## src/rtl/avm_cfg_pkg.sv

```systemverilog
// Shared types and constants for the Avalon-MM configuration master.
package avm_cfg_pkg;

  typedef enum logic [2:0] {
    ST_IDLE,
    ST_WR,
    ST_RD,
    ST_RD_WAIT,
    ST_RESP
  } state_t;

  localparam logic OP_READ  = 1'b0;
  localparam logic OP_WRITE = 1'b1;

  localparam int STALL_W = 8;
  localparam int LAT_W   = 3;

endpackage

```

## src/rtl/avm_cfg_master.sv

```systemverilog
// Single-outstanding Avalon-MM master driven by a valid/ready command port.
// Define AVM_CFG_TIMEOUT_EN to abort transfers stalled by waitrequest.
module avm_cfg_master
  import avm_cfg_pkg::*;
#(
  parameter int ADDR_W       = 1,
  parameter int DATA_W       = 32,
  parameter int READ_LATENCY = 1,
  parameter int TIMEOUT      = 255
) (
  input  logic              clock,
  input  logic              reset,
  input  logic              cmd_valid,
  output logic              cmd_ready,
  input  logic              cmd_write,
  input  logic [ADDR_W-1:0] cmd_address,
  input  logic [DATA_W-1:0] cmd_wdata,
  output logic              rsp_valid,
  input  logic              rsp_ready,
  output logic [DATA_W-1:0] rsp_rdata,
  output logic              rsp_err,
  output logic [ADDR_W-1:0] avm_address,
  output logic              avm_read,
  output logic              avm_write,
  output logic [DATA_W-1:0] avm_writedata,
  input  logic [DATA_W-1:0] avm_readdata,
  input  logic              avm_waitrequest
);

  if (READ_LATENCY < 1 || READ_LATENCY > 7) begin : g_bad_rl
    $error("READ_LATENCY must be 1..7");
  end
  if (TIMEOUT < 1 || TIMEOUT > 255) begin : g_bad_to
    $error("TIMEOUT must be 1..255");
  end

  localparam logic [LAT_W-1:0] LAT_LOAD = LAT_W'(READ_LATENCY - 1);

  state_t              r_state;
  logic                r_cmd_ready;
  logic                r_read;
  logic                r_write;
  logic [ADDR_W-1:0]   r_addr;
  logic [DATA_W-1:0]   r_wdata;
  logic                r_rsp_valid;
  logic [DATA_W-1:0]   r_rdata;
  logic [LAT_W-1:0]    r_lat;
  logic                w_timeout;

`ifdef AVM_CFG_TIMEOUT_EN
  localparam logic [STALL_W-1:0] TO_LAST = STALL_W'(TIMEOUT - 1);

  logic [STALL_W-1:0]  r_stall;
  logic                r_err;

  assign w_timeout = avm_waitrequest && (r_stall == TO_LAST);
  assign rsp_err   = r_err;
`else
  assign w_timeout = 1'b0;
  assign rsp_err   = 1'b0;
`endif

  always_ff @(posedge clock) begin
    if (reset) begin
      r_state     <= ST_IDLE;
      r_cmd_ready <= 1'b1;
      r_read      <= 1'b0;
      r_write     <= 1'b0;
      r_addr      <= '0;
      r_wdata     <= '0;
      r_rsp_valid <= 1'b0;
      r_rdata     <= '0;
      r_lat       <= '0;
`ifdef AVM_CFG_TIMEOUT_EN
      r_stall     <= '0;
      r_err       <= 1'b0;
`endif
    end else begin
      unique case (r_state)
        ST_IDLE: begin
          if (cmd_valid) begin
            r_addr      <= cmd_address;
            r_wdata     <= cmd_wdata;
            r_cmd_ready <= 1'b0;
            r_write     <= (cmd_write == OP_WRITE);
            r_read      <= (cmd_write == OP_READ);
            r_state     <= (cmd_write == OP_WRITE) ? ST_WR : ST_RD;
`ifdef AVM_CFG_TIMEOUT_EN
            r_stall     <= '0;
`endif
          end
        end
        ST_WR: begin
          if (!avm_waitrequest) begin
            r_write     <= 1'b0;
            r_rdata     <= '0;
            r_rsp_valid <= 1'b1;
            r_state     <= ST_RESP;
`ifdef AVM_CFG_TIMEOUT_EN
            r_err       <= 1'b0;
`endif
          end else if (w_timeout) begin
            r_write     <= 1'b0;
            r_rdata     <= '0;
            r_rsp_valid <= 1'b1;
            r_state     <= ST_RESP;
`ifdef AVM_CFG_TIMEOUT_EN
            r_err       <= 1'b1;
`endif
          end
`ifdef AVM_CFG_TIMEOUT_EN
          else r_stall <= r_stall + 1'b1;
`endif
        end
        ST_RD: begin
          if (!avm_waitrequest) begin
            r_read  <= 1'b0;
            r_lat   <= LAT_LOAD;
            r_state <= ST_RD_WAIT;
          end else if (w_timeout) begin
            r_read      <= 1'b0;
            r_rdata     <= '0;
            r_rsp_valid <= 1'b1;
            r_state     <= ST_RESP;
`ifdef AVM_CFG_TIMEOUT_EN
            r_err       <= 1'b1;
`endif
          end
`ifdef AVM_CFG_TIMEOUT_EN
          else r_stall <= r_stall + 1'b1;
`endif
        end
        ST_RD_WAIT: begin
          // Counter reaches zero on the cycle readdata is valid.
          if (r_lat == '0) begin
            r_rdata     <= avm_readdata;
            r_rsp_valid <= 1'b1;
            r_state     <= ST_RESP;
`ifdef AVM_CFG_TIMEOUT_EN
            r_err       <= 1'b0;
`endif
          end else begin
            r_lat <= r_lat - 1'b1;
          end
        end
        ST_RESP: begin
          if (rsp_ready) begin
            r_rsp_valid <= 1'b0;
            r_cmd_ready <= 1'b1;
            r_state     <= ST_IDLE;
          end
        end
        default: begin
          r_state     <= ST_IDLE;
          r_cmd_ready <= 1'b1;
          r_read      <= 1'b0;
          r_write     <= 1'b0;
          r_rsp_valid <= 1'b0;
        end
      endcase
    end
  end

  assign cmd_ready     = r_cmd_ready;
  assign rsp_valid     = r_rsp_valid;
  assign rsp_rdata     = r_rdata;
  assign avm_address   = r_addr;
  assign avm_read      = r_read;
  assign avm_write     = r_write;
  assign avm_writedata = r_wdata;

endmodule

```

## config.mk

```make
export PLATFORM = ihp-sg13g2
export DESIGN_NAME = avm_cfg_master
export DESIGN_NICKNAME = d
export VERILOG_FILES = /design/src/rtl/avm_cfg_pkg.sv /design/src/rtl/avm_cfg_master.sv
export SDC_FILE = /design/constraint.sdc
export NUM_CORES = 1
export LEC_CHECK = 0
export ABC_CLOCK_PERIOD_IN_PS = 1200
export BUFFER_PORTS_ARGS = -buffer_cell sg13g2_buf_2
export CAP_MARGIN = 20
export CORE_ASPECT_RATIO = 2
export CORE_MARGIN = 25
export CORE_UTILIZATION = 51
export DETAILED_ROUTE_END_ITERATION = 8
export PLACE_DENSITY = 0.79
export SLEW_MARGIN = 20
export SYNTH_ARGS = -nofsm -noshare
export SYNTH_HDL_FRONTEND = slang
export SYNTH_SLANG_ARGS = --single-unit
```

## constraint.sdc

```tcl
create_clock -name clock -period 1.2 [get_ports clock]
set_clock_uncertainty 0.05 [all_clocks]
set_input_delay 0.24 -clock clock [delete_from_list [all_inputs] [get_ports clock]]
set_output_delay 0.24 -clock clock [all_outputs]
set_load 0.02 [all_outputs]
```

* Word level (Yosys, flattened, before mapping)
Index checks and enable logic that the tools add are counted.
Operators by class: $add $sub $neg 1, eq/ne operators 10, bitwise operators 5, reduce and logical (&&, ||, !) cells 16, multiplexer cells 25
Operator list (number):
- $mux W32 | 2
- $pmux W32 S2 | 1
- $mux W3 | 7
- $pmux W3 S5 | 1
- $reduce_and A3 Y1 | 5
- $ne A2 B2 Y1 const B | 6
- $pmux W1 S3 | 3
- $reduce_or A3 Y1 | 3
- $mux W1 | 8
- $eq A3 B2 Y1 const B | 2
- $logic_not A3 Y1 | 2
- $pmux W3 S2 | 1
- $not A1 Y1 | 5
- $reduce_and A5 Y1 | 1
- $pmux W1 S4 | 1
- $reduce_and A4 Y1 | 1
- $reduce_bool A2 Y1 | 2
- $eq A3 B1 Y1 const B | 1
- $eq A3 B3 Y1 const B | 1
- $sub A3 B1 Y3 const B | 1
- $mux W2 | 1
- $reduce_and A2 Y1 | 1
- $reduce_or A2 Y1 | 1
Word-level totals: logic and storage cells 66, bits of input ports 71, bits in registers 75

* Logic depth before layout (Yosys ltp)
Gate-level depths: netlist of the first run.
word-level depth 4, gate-level depth with buffers 7

* Worst setup path after synthesis of the first run
OpenSTA, ideal clock, no wires.
kind flip-flop to flip-flop, from reg r_state[1], to reg r_wdata[10] (netlist: avm_writedata[10]), cell stages (with the launch flop) 7, path buffers 2, library setup time 0.128 ns, arrival time 0.880 ns, path slack 0.142 ns, data required time 1.022 ns, period minus slack after synthesis 1.058 ns, cell sequence dfrbpq_1 buf_8 nand2b_2 nor3_2 buf_8 nand2_2 a21oi_2
Between the ends: word-level cells in the longest chain between the ends 2
RTL lines:
- start: declaration | line avm_cfg_master.sv:39 | state_t r_state;
- start signal: assignment | line avm_cfg_master.sv:87 | r_state <= (cmd_write == OP_WRITE) ? ST_WR : ST_RD;
- $logic_not A3 Y1 | line avm_cfg_master.sv:79 | unique case (r_state)
- $reduce_and A2 Y1 (no line)
- end signal: assignment | line avm_cfg_master.sv:83 | r_wdata <= cmd_wdata;
- end: declaration | line avm_cfg_master.sv:44 | logic [DATA_W-1:0] r_wdata;
Every way passes these cells. A chain may end at the register's enable or synchronous reset.

* Worst setup path after layout of the first run
from reg r_lat[1], to reg r_rdata[4] (netlist: rsp_rdata[4])
Between the ends: word-level cells in the longest chain between the ends 3
RTL lines:
- start: declaration | line avm_cfg_master.sv:47 | logic [LAT_W-1:0] r_lat;
- start signal: assignment | line avm_cfg_master.sv:143 | r_lat <= r_lat - 1'b1;
- $logic_not A3 Y1 | line avm_cfg_master.sv:135 | if (r_lat == '0) begin
- $ne A2 B2 Y1 (no line)
- $reduce_and A3 Y1 (no line)
- end signal: assignment | line avm_cfg_master.sv:136 | r_rdata <= avm_readdata;
- end: declaration | line avm_cfg_master.sv:46 | logic [DATA_W-1:0] r_rdata;
Every way passes these cells.

==> qor.yml, run 1 <==
worst_setup_path:
  cp_top_family: "simple AND/OR/NAND/NOR gates"
  criticalPathCategory: "register to register"
  crit_top_cell: "buf_8"
  critical_path_buf_inv_count: 3
  worstPathArrival_ns: 1.22
  cpPeakStageDelay_ns: 0.19
  worstPathRequired_ns: 1.31
  cp-start-kind: "register"
  crit_chain: "or2_1 -> buf_1 -> nor3_2 -> buf_8 -> buf_8 -> nand2_1 -> a21oi_1"
  rrSetupSlack_ns: 0.1
  cpMaxStageDelayCell: "dfrbpq_1"
  path_max_fanout: 8
  worstSetupEndpointType: "register"
sta:
  period_share_pct: 92.0
  hold_viol: 0
  drv_fanout: 1
  max-slew-margin-rel_pct: 90.9
  finalSetupTns_ns: 0
  max_freq_mhz: 906
  fin_crit_ns: 1.10
  setup_violations: 0
  worst_pin_slew_ns: 0.229
  hold_ws_ns: 0.0633
  rsz0062_at_grt: "false"
  drv_slew: 0
placement:
  port_buffers: 139
  dpl.hpwl_um: 13000
  dpl_cell_area_mm2: 0.00853
  dp.cells: 605
  place_congestion: 0.554
detailed_routing:
  wl_per_cell_um: 24.8
  ant_nets: 0
  vias: 3143
  drt-total-wl_um: 15600
  firstDrtPassIters: 4
  drc: 0
  via_per_inst: 4.98
  drt_iter0_markers: 159
clock_network:
  tritoncts: "done"
  clock_path_buffers: 2
  root_buffer: "buf_8"
  h-tree-depth: 4
  cts_buffers: 17
  clkTransAtPathRegs_ns: 0.03
  cts_sinks: 75
  worstSkewPairLatency_ns: 0.29
power_and_ir_drop:
  p_leak_nw: 254
  power_density_mw_per_mm2: 765
  pwr-share-seq_pct: 50.4
  switchingPower_w: 0.00129
  pwr-share-clk_pct: 39.3
  combPwrFrac_pct: 10.3
  p_int_w: 0.00587
  sw_frac_of_total_pct: 18.0
  ir_drop_v: 0.00922
run_status:
  status: "finished with violations"
  violations: "max-fanout violations"
floorplanning:
  tap_cells: 0
  fp.dieW_um: 130
  io_pins: 141
  initial_core_util_pct: 52.8
  dieArea_mm2: 0.0272
  rows: 41
  die_y_um: 209
  core_mm2: 0.0123
global_routing:
  track_usage_pct: 8.14
  grt_pass1_vias: 3320
  grt_first_pass_wirelength_um: 24200
  grt_antenna_before_repair: 0
  overflow: 0
  grt_max_degree: 17
finish:
  layout-drive-gt1-share_pct: 37.9
  design_area_mm2: 0.00935
  final_net_count: 699
  stdcell_count: 631
  syn2layout_area_growth_pct: 44.3
  fin_util_pct: 76.2
  insertedDiodeCount: 0
worst_hold_path:
  hp-class: "input pin to register"
job:
  max_cap_viol_count: 0
yosys:
  ys_ff_latch: 75
  yosysWarnings: 1
  netlist_area_mm2: 0.00648
  postSynthCellCount: 369
  yosysSeqAreaShare_pct: 56.7
  yosysUniqueCellTypes: 27
  syn_area_per_cell_um2: 17.6
worst paths after layout:
path / to / startpoint / depth (start not counted)
max: rsp_rdata[4]$_SDFFE_PP0P_ / r_lat[1]$_SDFFE_PP0P_ / 7
min: avm_writedata[19]$_SDFFE_PP0P_ / cmd_wdata[19] / 3
max reg2reg: rsp_rdata[4]$_SDFFE_PP0P_ / r_lat[1]$_SDFFE_PP0P_ / 7
min reg2reg: rsp_rdata[6]$_SDFFE_PP0P_ / rsp_rdata[6]$_SDFFE_PP0P_ / 2
sequential cells by signal, summed over array words and instances (netlist names):
name / flops
avm_writedata: 32
rsp_rdata: 32
r_lat: 3
r_state: 3
avm_address: 1
avm_read: 1
avm_write: 1
cmd_ready: 1
rsp_valid: 1
routing by layer:
metal,track usage (%),wire length [µm],vias to the layer above
Metal1,-,-,1744
Metal2,20.9,8500,1358
Metal5,0,0,-
Metal3,12.5,6890,41
Metal4,0,245,0
repair_timing:
action / CTS / global route
endpoints found under the setup margin: 0 / 48
setup buffers: 0 / 4
resized for setup: 0 / 8
hold buffers: 0 / 0
area by class of cell:
class / count / area [µm²]
Clock buffer: 17 / 749
Clock inverter: 5 / 27.2
Fill cell: 529 / 2920
Inverter: 6 / 32.7
Multi-Input combinational cell: 256 / 2460
Sequential cell: 75 / 3670
Tie cell: 76 / 552
Timing Repair Buffer: 196 / 1850
synth_stat cells, drive strengths merged:
master,instances,share of area (%)
or2,5,0.70
a22oi,2,0.33
nor2,4,0.45
buf,30,4.7
or3,2,0.39
nand2,100,13
a21oi,73,13
dfrbpq,75,57
tiehi,1,0.11
nand2b,10,1.5
inv,6,0.50
a221oi,2,0.45
tielo,1,0.11
nand3,32,4.5
o21ai,10,1.4
nor4,1,0.17
and2,1,0.14
nor3,5,0.92
nand3b,2,0.39
nor2b,7,0.98
worst reg2reg max path, delay by kind of cell, from the launching register on:
kind	cells	stage delay, ns
flops	1	0.19
compound gates	1	0.08
simple gates	3	0.34
buf+inv	3	0.31
cells by family after synthesis:
logic type | Yosys count | share of synthesized area [%]
AO/OA/AOI/OAI | 87 | 14.9
other | 2 | 0.224
flip-flops | 75 | 56.7
buffers and inverters | 36 | 5.21
AND/OR/NAND/NOR | 169 | 23.0
power by group through the flow:
stage	logic, W	clock network (W)	registers [W]
4_1_cts	0.000726	0.00286	0.00361
2_1_floorplan	0.000368	0	0.00369
5_1_grt	0.000814	0.00296	0.00362
3_5_place_dp	0.000722	0	0.00364
3_3_place_gp	0.000707	0	0.00363
6_report	0.000736	0.00281	0.00361
cells in the final DEF (no fill, tap or decap), types with 3 or more instances in the layout:
cell type and count:
inv_1 11, nand2b_1 8, nor2_1 4, nand2_2 30, buf_4 3, buf_1 39
or2_1 5, dfrbpq_1 75, o21ai_1 10, buf_2 145, nand3_1 32, buf_8 10
a21oi_1 43, nand2_1 70, nor3_1 3, nor2b_1 7, a21oi_2 30, tiehi 75
buf_16 16
metrics by stage:
step	setup WS (ns)	total power (W)
floorplan	0.142	0.00406
global placement	0.0814	0.00434
detailed placement	0.0365	0.00436
CTS	0.00973	0.00719
global route	0.00697	0.00739
finish	0.0958	0.00716
(Power assumes the default switching activity.)
==> inputs of run 2 (changes only) <==
--- a/config.mk
+++ b/config.mk
@@ -9,7 +9,6 @@
 export BUFFER_PORTS_ARGS = -buffer_cell sg13g2_buf_2
 export CAP_MARGIN = 20
 export CORE_ASPECT_RATIO = 2
-export CORE_MARGIN = 25
 export CORE_UTILIZATION = 51
 export DETAILED_ROUTE_END_ITERATION = 8
 export PLACE_DENSITY = 0.79
==> run 2 against run 1 <==
Sequential power about the same. The run still ends with max-fanout violations unresolved. Routed wire length decreased by 6.1%. Flip-flop and latch count unchanged. Critical path type unchanged.
==> qor.yml, run 2 (synthesis results as in run 1) <==
run_status:
  status: "finished with violations"
  violations: "max-fanout violations"
placement:
  place_congestion: 0.550
  dpl.hpwl_um: 12100
  dpl_cell_area_mm2: 0.00855
  port_buffers: 139
power_and_ir_drop:
  power_density_mw_per_mm2: 769
  combPwrFrac_pct: 10.7
  pwr-share-clk_pct: 39.2
  switchingPower_w: 0.00131
  ir_drop_v: 0.00978
  sw_frac_of_total_pct: 18.1
  p_leak_nw: 260
  p_int_w: 0.00590
  pwr-share-seq_pct: 50.0
finish:
  syn2layout_area_growth_pct: 44.6
  fin_util_pct: 76.3
  design_area_mm2: 0.00937
  final_common_cell: "buf_2"
  layout-drive-gt1-share_pct: 38.9
  insertedDiodeCount: 0
  mostFrequentLayoutCells: "buf_2 (146), dfrbpq_1 (75), tiehi (75)"
  nFillCells: 510
  final_net_count: 696
floorplanning:
  initial_core_util_pct: 52.8
  core_mm2: 0.0123
  fp.dieW_um: 115
  dieArea_mm2: 0.0223
  tap_cells: 0
  io_pins: 141
  die_y_um: 194
  rows: 41
detailed_routing:
  drc: 0
  firstDrtPassIters: 4
  via_per_inst: 5.07
  ant_nets: 0
  drt-total-wl_um: 14700
  vias: 3185
  drt_iter0_markers: 138
  wl_per_cell_um: 23.4
clock_network:
  cts_buffers: 17
  tritoncts: "done"
  h-tree-depth: 4
  cts_sinks: 75
  worstSkewPairLatency_ns: 0.29
  holdBufCountCts: 0
  clock_path_buffers: 2
  root_buffer: "buf_8"
  clkTransAtPathRegs_ns: 0.03
worst_setup_path:
  worstPathRequired_ns: 1.31
  cp-start-kind: "register"
  worstPathArrival_ns: 1.23
  worstSetupEndpointType: "register"
  criticalPathCategory: "register to register"
  path_max_fanout: 8
sta:
  hold_viol: 0
  fin_crit_ns: 1.12
  setup_violations: 0
  period_share_pct: 93.0
  rsz0062_at_grt: "true"
  max_freq_mhz: 896
  worst_pin_slew_ns: 0.257
  max-slew-margin-rel_pct: 89.7
  drv_slew: 0
  drv_fanout: 1
global_routing:
  grt_pass1_vias: 3451
  grt_antenna_before_repair: 0
  track_usage_pct: 9.34
  grt_max_degree: 17
  overflow: 0
  grt_first_pass_wirelength_um: 22900
job:
  max_cap_viol_count: 0
worst_hold_path:
  hp-class: "input pin to register"
-- run 2: changes by cell type in the layout (fill, tap and decap cells not counted), sizes merged --
cell / previous run / this run
buf: 213 / 210
-- run 2: through the flow --
step	power [W]	setup TNS (ns)	setup WS [ns]	hold WS (ns)	cells
after floorplan	0.00406	0	0.142	0.210	443
after global placement	0.00438	0	0.0829	0.234	604
after detailed placement	0.00440	-0.220	-0.0557	0.233	605
after CTS	0.00723	0	0.0490	0.0475	628
after global routing	0.00743	-0.00306	-0.00306	0.0405	628
final	0.00721	0	0.0840	0.0631	628
-- run 2: worst paths after layout --
check                           slack, ns  depth (start not counted)                        from                              to
worst max-delay path                 0.08                          6     r_state[1]$_SDFFE_PP0P_  avm_writedata[10]$_SDFFE_PP0P_
worst min-delay path                 0.06                          3                cmd_wdata[1]   avm_writedata[1]$_SDFFE_PP0P_
worst min register to register       0.25                          2  rsp_rdata[28]$_SDFFE_PP0P_      rsp_rdata[28]$_SDFFE_PP0P_
worst max register to register       0.08                          6     r_state[1]$_SDFFE_PP0P_  avm_writedata[10]$_SDFFE_PP0P_
-- run 2: metal layers --
| layer | GRT usage [%] | wire length [µm] |
|---|---|---|
| Metal5 | 0 | 22 |
| Metal4 | 0 | 145 |
| Metal3 | 13.7 | 5950 |
| Metal2 | 24.4 | 8570 |
-- run 2: power groups by stage --
stage	combinational, W	clock, W	sequential, W
floorplan	0.000368	0	0.00369
CTS	0.000768	0.00285	0.00361
global route	0.000847	0.00297	0.00362
finish	0.000774	0.00283	0.00361
detailed placement	0.000763	0	0.00364
global placement	0.000746	0	0.00363
-- run 2: repair_timing --
item	CTS	global route
endpoints found under the setup margin	8	23
pin swaps	1	0
resized for setup	0	10
setup buffers	1	0
-- run 2: worst max-delay path: stages (launching register included) --
cell and delay [ns]:
dfrbpq_1 0.23, nand2b_2 0.13, or3_1 0.16, buf_1 0.16, buf_8 0.11, nand2_1 0.07
a21oi_2 0.07
-- run 2: cell type report --
type	count	area [µm²]	area share, %
clock buffers	17	749	8.00
clock inverters	5	27.2	0.290
inverters	6	32.7	0.348
multi-input cells	256	2460	26.3
flip-flops and latches	75	3670	39.2
tie cells	76	552	5.89
repair buffers	193	1870	20.0
==> inputs of run 3 (changes only) <==
--- a/config.mk
+++ b/config.mk
@@ -5,13 +5,13 @@
 export SDC_FILE = /design/constraint.sdc
 export NUM_CORES = 1
 export LEC_CHECK = 0
-export ABC_CLOCK_PERIOD_IN_PS = 1200
+export ABC_CLOCK_PERIOD_IN_PS = 1400
 export BUFFER_PORTS_ARGS = -buffer_cell sg13g2_buf_2
 export CAP_MARGIN = 20
 export CORE_ASPECT_RATIO = 2
-export CORE_UTILIZATION = 51
+export CORE_UTILIZATION = 55
 export DETAILED_ROUTE_END_ITERATION = 8
-export PLACE_DENSITY = 0.79
+export PLACE_DENSITY = 0.85
 export SLEW_MARGIN = 20
 export SYNTH_ARGS = -nofsm -noshare
 export SYNTH_HDL_FRONTEND = slang
==> constraint.sdc (replaced) <==
create_clock -name clock -period 1.4 [get_ports clock]
set_clock_uncertainty 0.05 [all_clocks]
set_input_delay 0.28 -clock clock [delete_from_list [all_inputs] [get_ports clock]]
set_output_delay 0.28 -clock clock [all_outputs]
set_load 0.02 [all_outputs]
==> run 3 against run 2 <==
The run still ends with max-fanout violations unresolved. Maximum frequency down 9.0%. Hold slack better by 0.038 ns. First-iteration DRC count up 27%. Final area down 2.8%. Routed wire length down 1.7%.
==> qor.yml, run 3 (synthesis results as in run 1) <==
worst_setup_path:
  cp-start-kind: "register"
  cpPeakStageDelay_ns: 0.27
  worstSetupEndpointType: "register"
  r2r-end: "rsp_rdata[18]$_SDFFE_PP0P_"
  path_max_fanout: 8
  worst-r2r-cell-count: 5
  criticalPathCategory: "register to register"
  worstPathArrival_ns: 1.35
  rrSetupSlack_ns: 0.17
  crit_chain: "nand2b_1 -> nor3_2 -> buf_1 -> nand2_1 -> a21oi_1"
  worstPathRequired_ns: 1.52
  rr_startpoint: "r_state[2]$_SDFFE_PP0P_"
  cpMaxStageDelayCell: "nor3_2"
finish:
  final_common_cell: "buf_2"
  fin_util_pct: 78.9
  nFillCells: 477
  final_net_count: 683
  layout-drive-gt1-share_pct: 37.6
  seqCellArea_mm2: 0.00367
  insertedDiodeCount: 0
  multi_input_area_mm2: 0.00246
  mostFrequentLayoutCells: "buf_2 (148), dfrbpq_1 (75), tiehi (75)"
  syn2layout_area_growth_pct: 40.5
clock_network:
  holdBufCountCts: 0
  tritoncts: "done"
  root_buffer: "buf_8"
  cts_sinks: 75
  worstSkewPairLatency_ns: 0.30
  cts.repair.resized: 0
  clock_path_buffers: 2
  h-tree-depth: 4
  clkTransAtPathRegs_ns: 0.03
  cts_setup_buffers: 0
  cts_buffers: 17
sta:
  hold_viol: 0
  max-slew-margin-rel_pct: 89.0
  setup_violations: 0
  max_freq_mhz: 815
  period_share_pct: 87.6
  fin_crit_ns: 1.23
  worst_pin_slew_ns: 0.275
  drv_slew: 0
  rsz0062_at_grt: "false"
  finalSetupTns_ns: 0
  drv_fanout: 1
detailed_routing:
  firstDrtPassIters: 4
  drt-total-wl_um: 14400
  metal3_length_um: 5910
  metal4_wirelength_um: 354
  drt_iter0_markers: 175
  ant_nets: 0
  drc: 0
  wl_metal2_um: 8170
  vias: 3210
  via_per_inst: 5.22
  wl_per_cell_um: 23.5
floorplanning:
  rows: 40
  fp.dieW_um: 112
  io_pins: 141
  initial_core_util_pct: 56.2
  tap_cells: 0
  dieArea_mm2: 0.0211
  core_mm2: 0.0115
  die_y_um: 189
placement:
  place_congestion: 0.566
  dpl.hpwl_um: 11800
  port_buffers: 139
power_and_ir_drop:
  power_density_mw_per_mm2: 671
  p_leak_nw: 222
  ir_drop_v: 0.00546
run_status:
  status: "finished with violations"
  violations: "max-fanout violations"
worst_hold_path:
  hp-class: "input pin to register"
  hp-start: "cmd_wdata[10]"
  hold_path_end: "avm_writedata[10]$_SDFFE_PP0P_"
  hold_depth: 3
global_routing:
  track_usage_pct: 9.87
  grt_max_degree: 17
  grt_first_pass_wirelength_um: 22700
  overflow: 0
  grt_antenna_before_repair: 0
  grt_pass1_vias: 3348
job:
  max_cap_viol_count: 0
==> run 3: cell count changes in the layout (fill, tap and decap cells not counted), sizes merged <==
cell	previous run	this run
buf	210	197
==> run 3: metal layers <==
metal	share of wire [%]	GRT usage (%)
Metal2	57	27.6
Metal3	41	13.4
Metal4	2.5	0
Metal5	0	0
==> run 3: area by class of cell <==
cell class / instances / share of cell area (%)
Clock inverter: 5 / 0.299
Clock buffer: 17 / 8.23
Timing Repair Buffer: 180 / 17.7
Tie cell: 76 / 6.06
Sequential cell: 75 / 40.3
Multi-Input combinational cell: 256 / 27.0
Inverter: 6 / 0.359
==> run 3: power breakdown <==
part           switching, W  internal, W
Clock              0.000705      0.00172
Combinational      0.000355     0.000240
Sequential        0.0000439      0.00305
==> run 3: through the flow <==
step	instances	power (W)	setup WS, ns	area [µm²]	hold WS (ns)
6_report	615	0.00611	0.173	9110	0.101
5_1_grt	615	0.00631	0.0868	9110	0.0814
4_1_cts	615	0.00614	0.185	9110	0.0870
3_5_place_dp	593	0.00371	0.177	8330	0.227
3_3_place_gp	593	0.00369	0.216	8330	0.226
2_1_floorplan	443	0.00348	0.342	7020	0.210
==> run 3: worst max path at each step <==
stage | start | to | slack, ns | cells after the start
finish | r_state[2]$_SDFFE_PP0P_ | rsp_rdata[18]$_SDFFE_PP0P_ | 0.17 | 5
global placement | r_state[0]$_SDFFE_PP0P_ | rsp_rdata[20]$_SDFFE_PP0P_ | 0.22 | 5
floorplan | r_state[1]$_SDFFE_PP0P_ | avm_writedata[10]$_SDFFE_PP0P_ | 0.34 | 6
CTS | r_state[0]$_SDFFE_PP0P_ | rsp_rdata[18]$_SDFFE_PP0P_ | 0.18 | 5
detailed placement | r_state[2]$_SDFFE_PP0P_ | rsp_rdata[18]$_SDFFE_PP0P_ | 0.18 | 5
global route | r_state[0]$_SDFFE_PP0P_ | rsp_rdata[18]$_SDFFE_PP0P_ | 0.09 | 5
==> run 3: worst max-delay path: cells and delay by family, from the launching register on <==
family	cells	cell delay (ns)
AO/OA/AOI/OAI	1	0.07
buffers and inverters	1	0.23
flip-flops	1	0.23
AND/OR/NAND/NOR	3	0.53
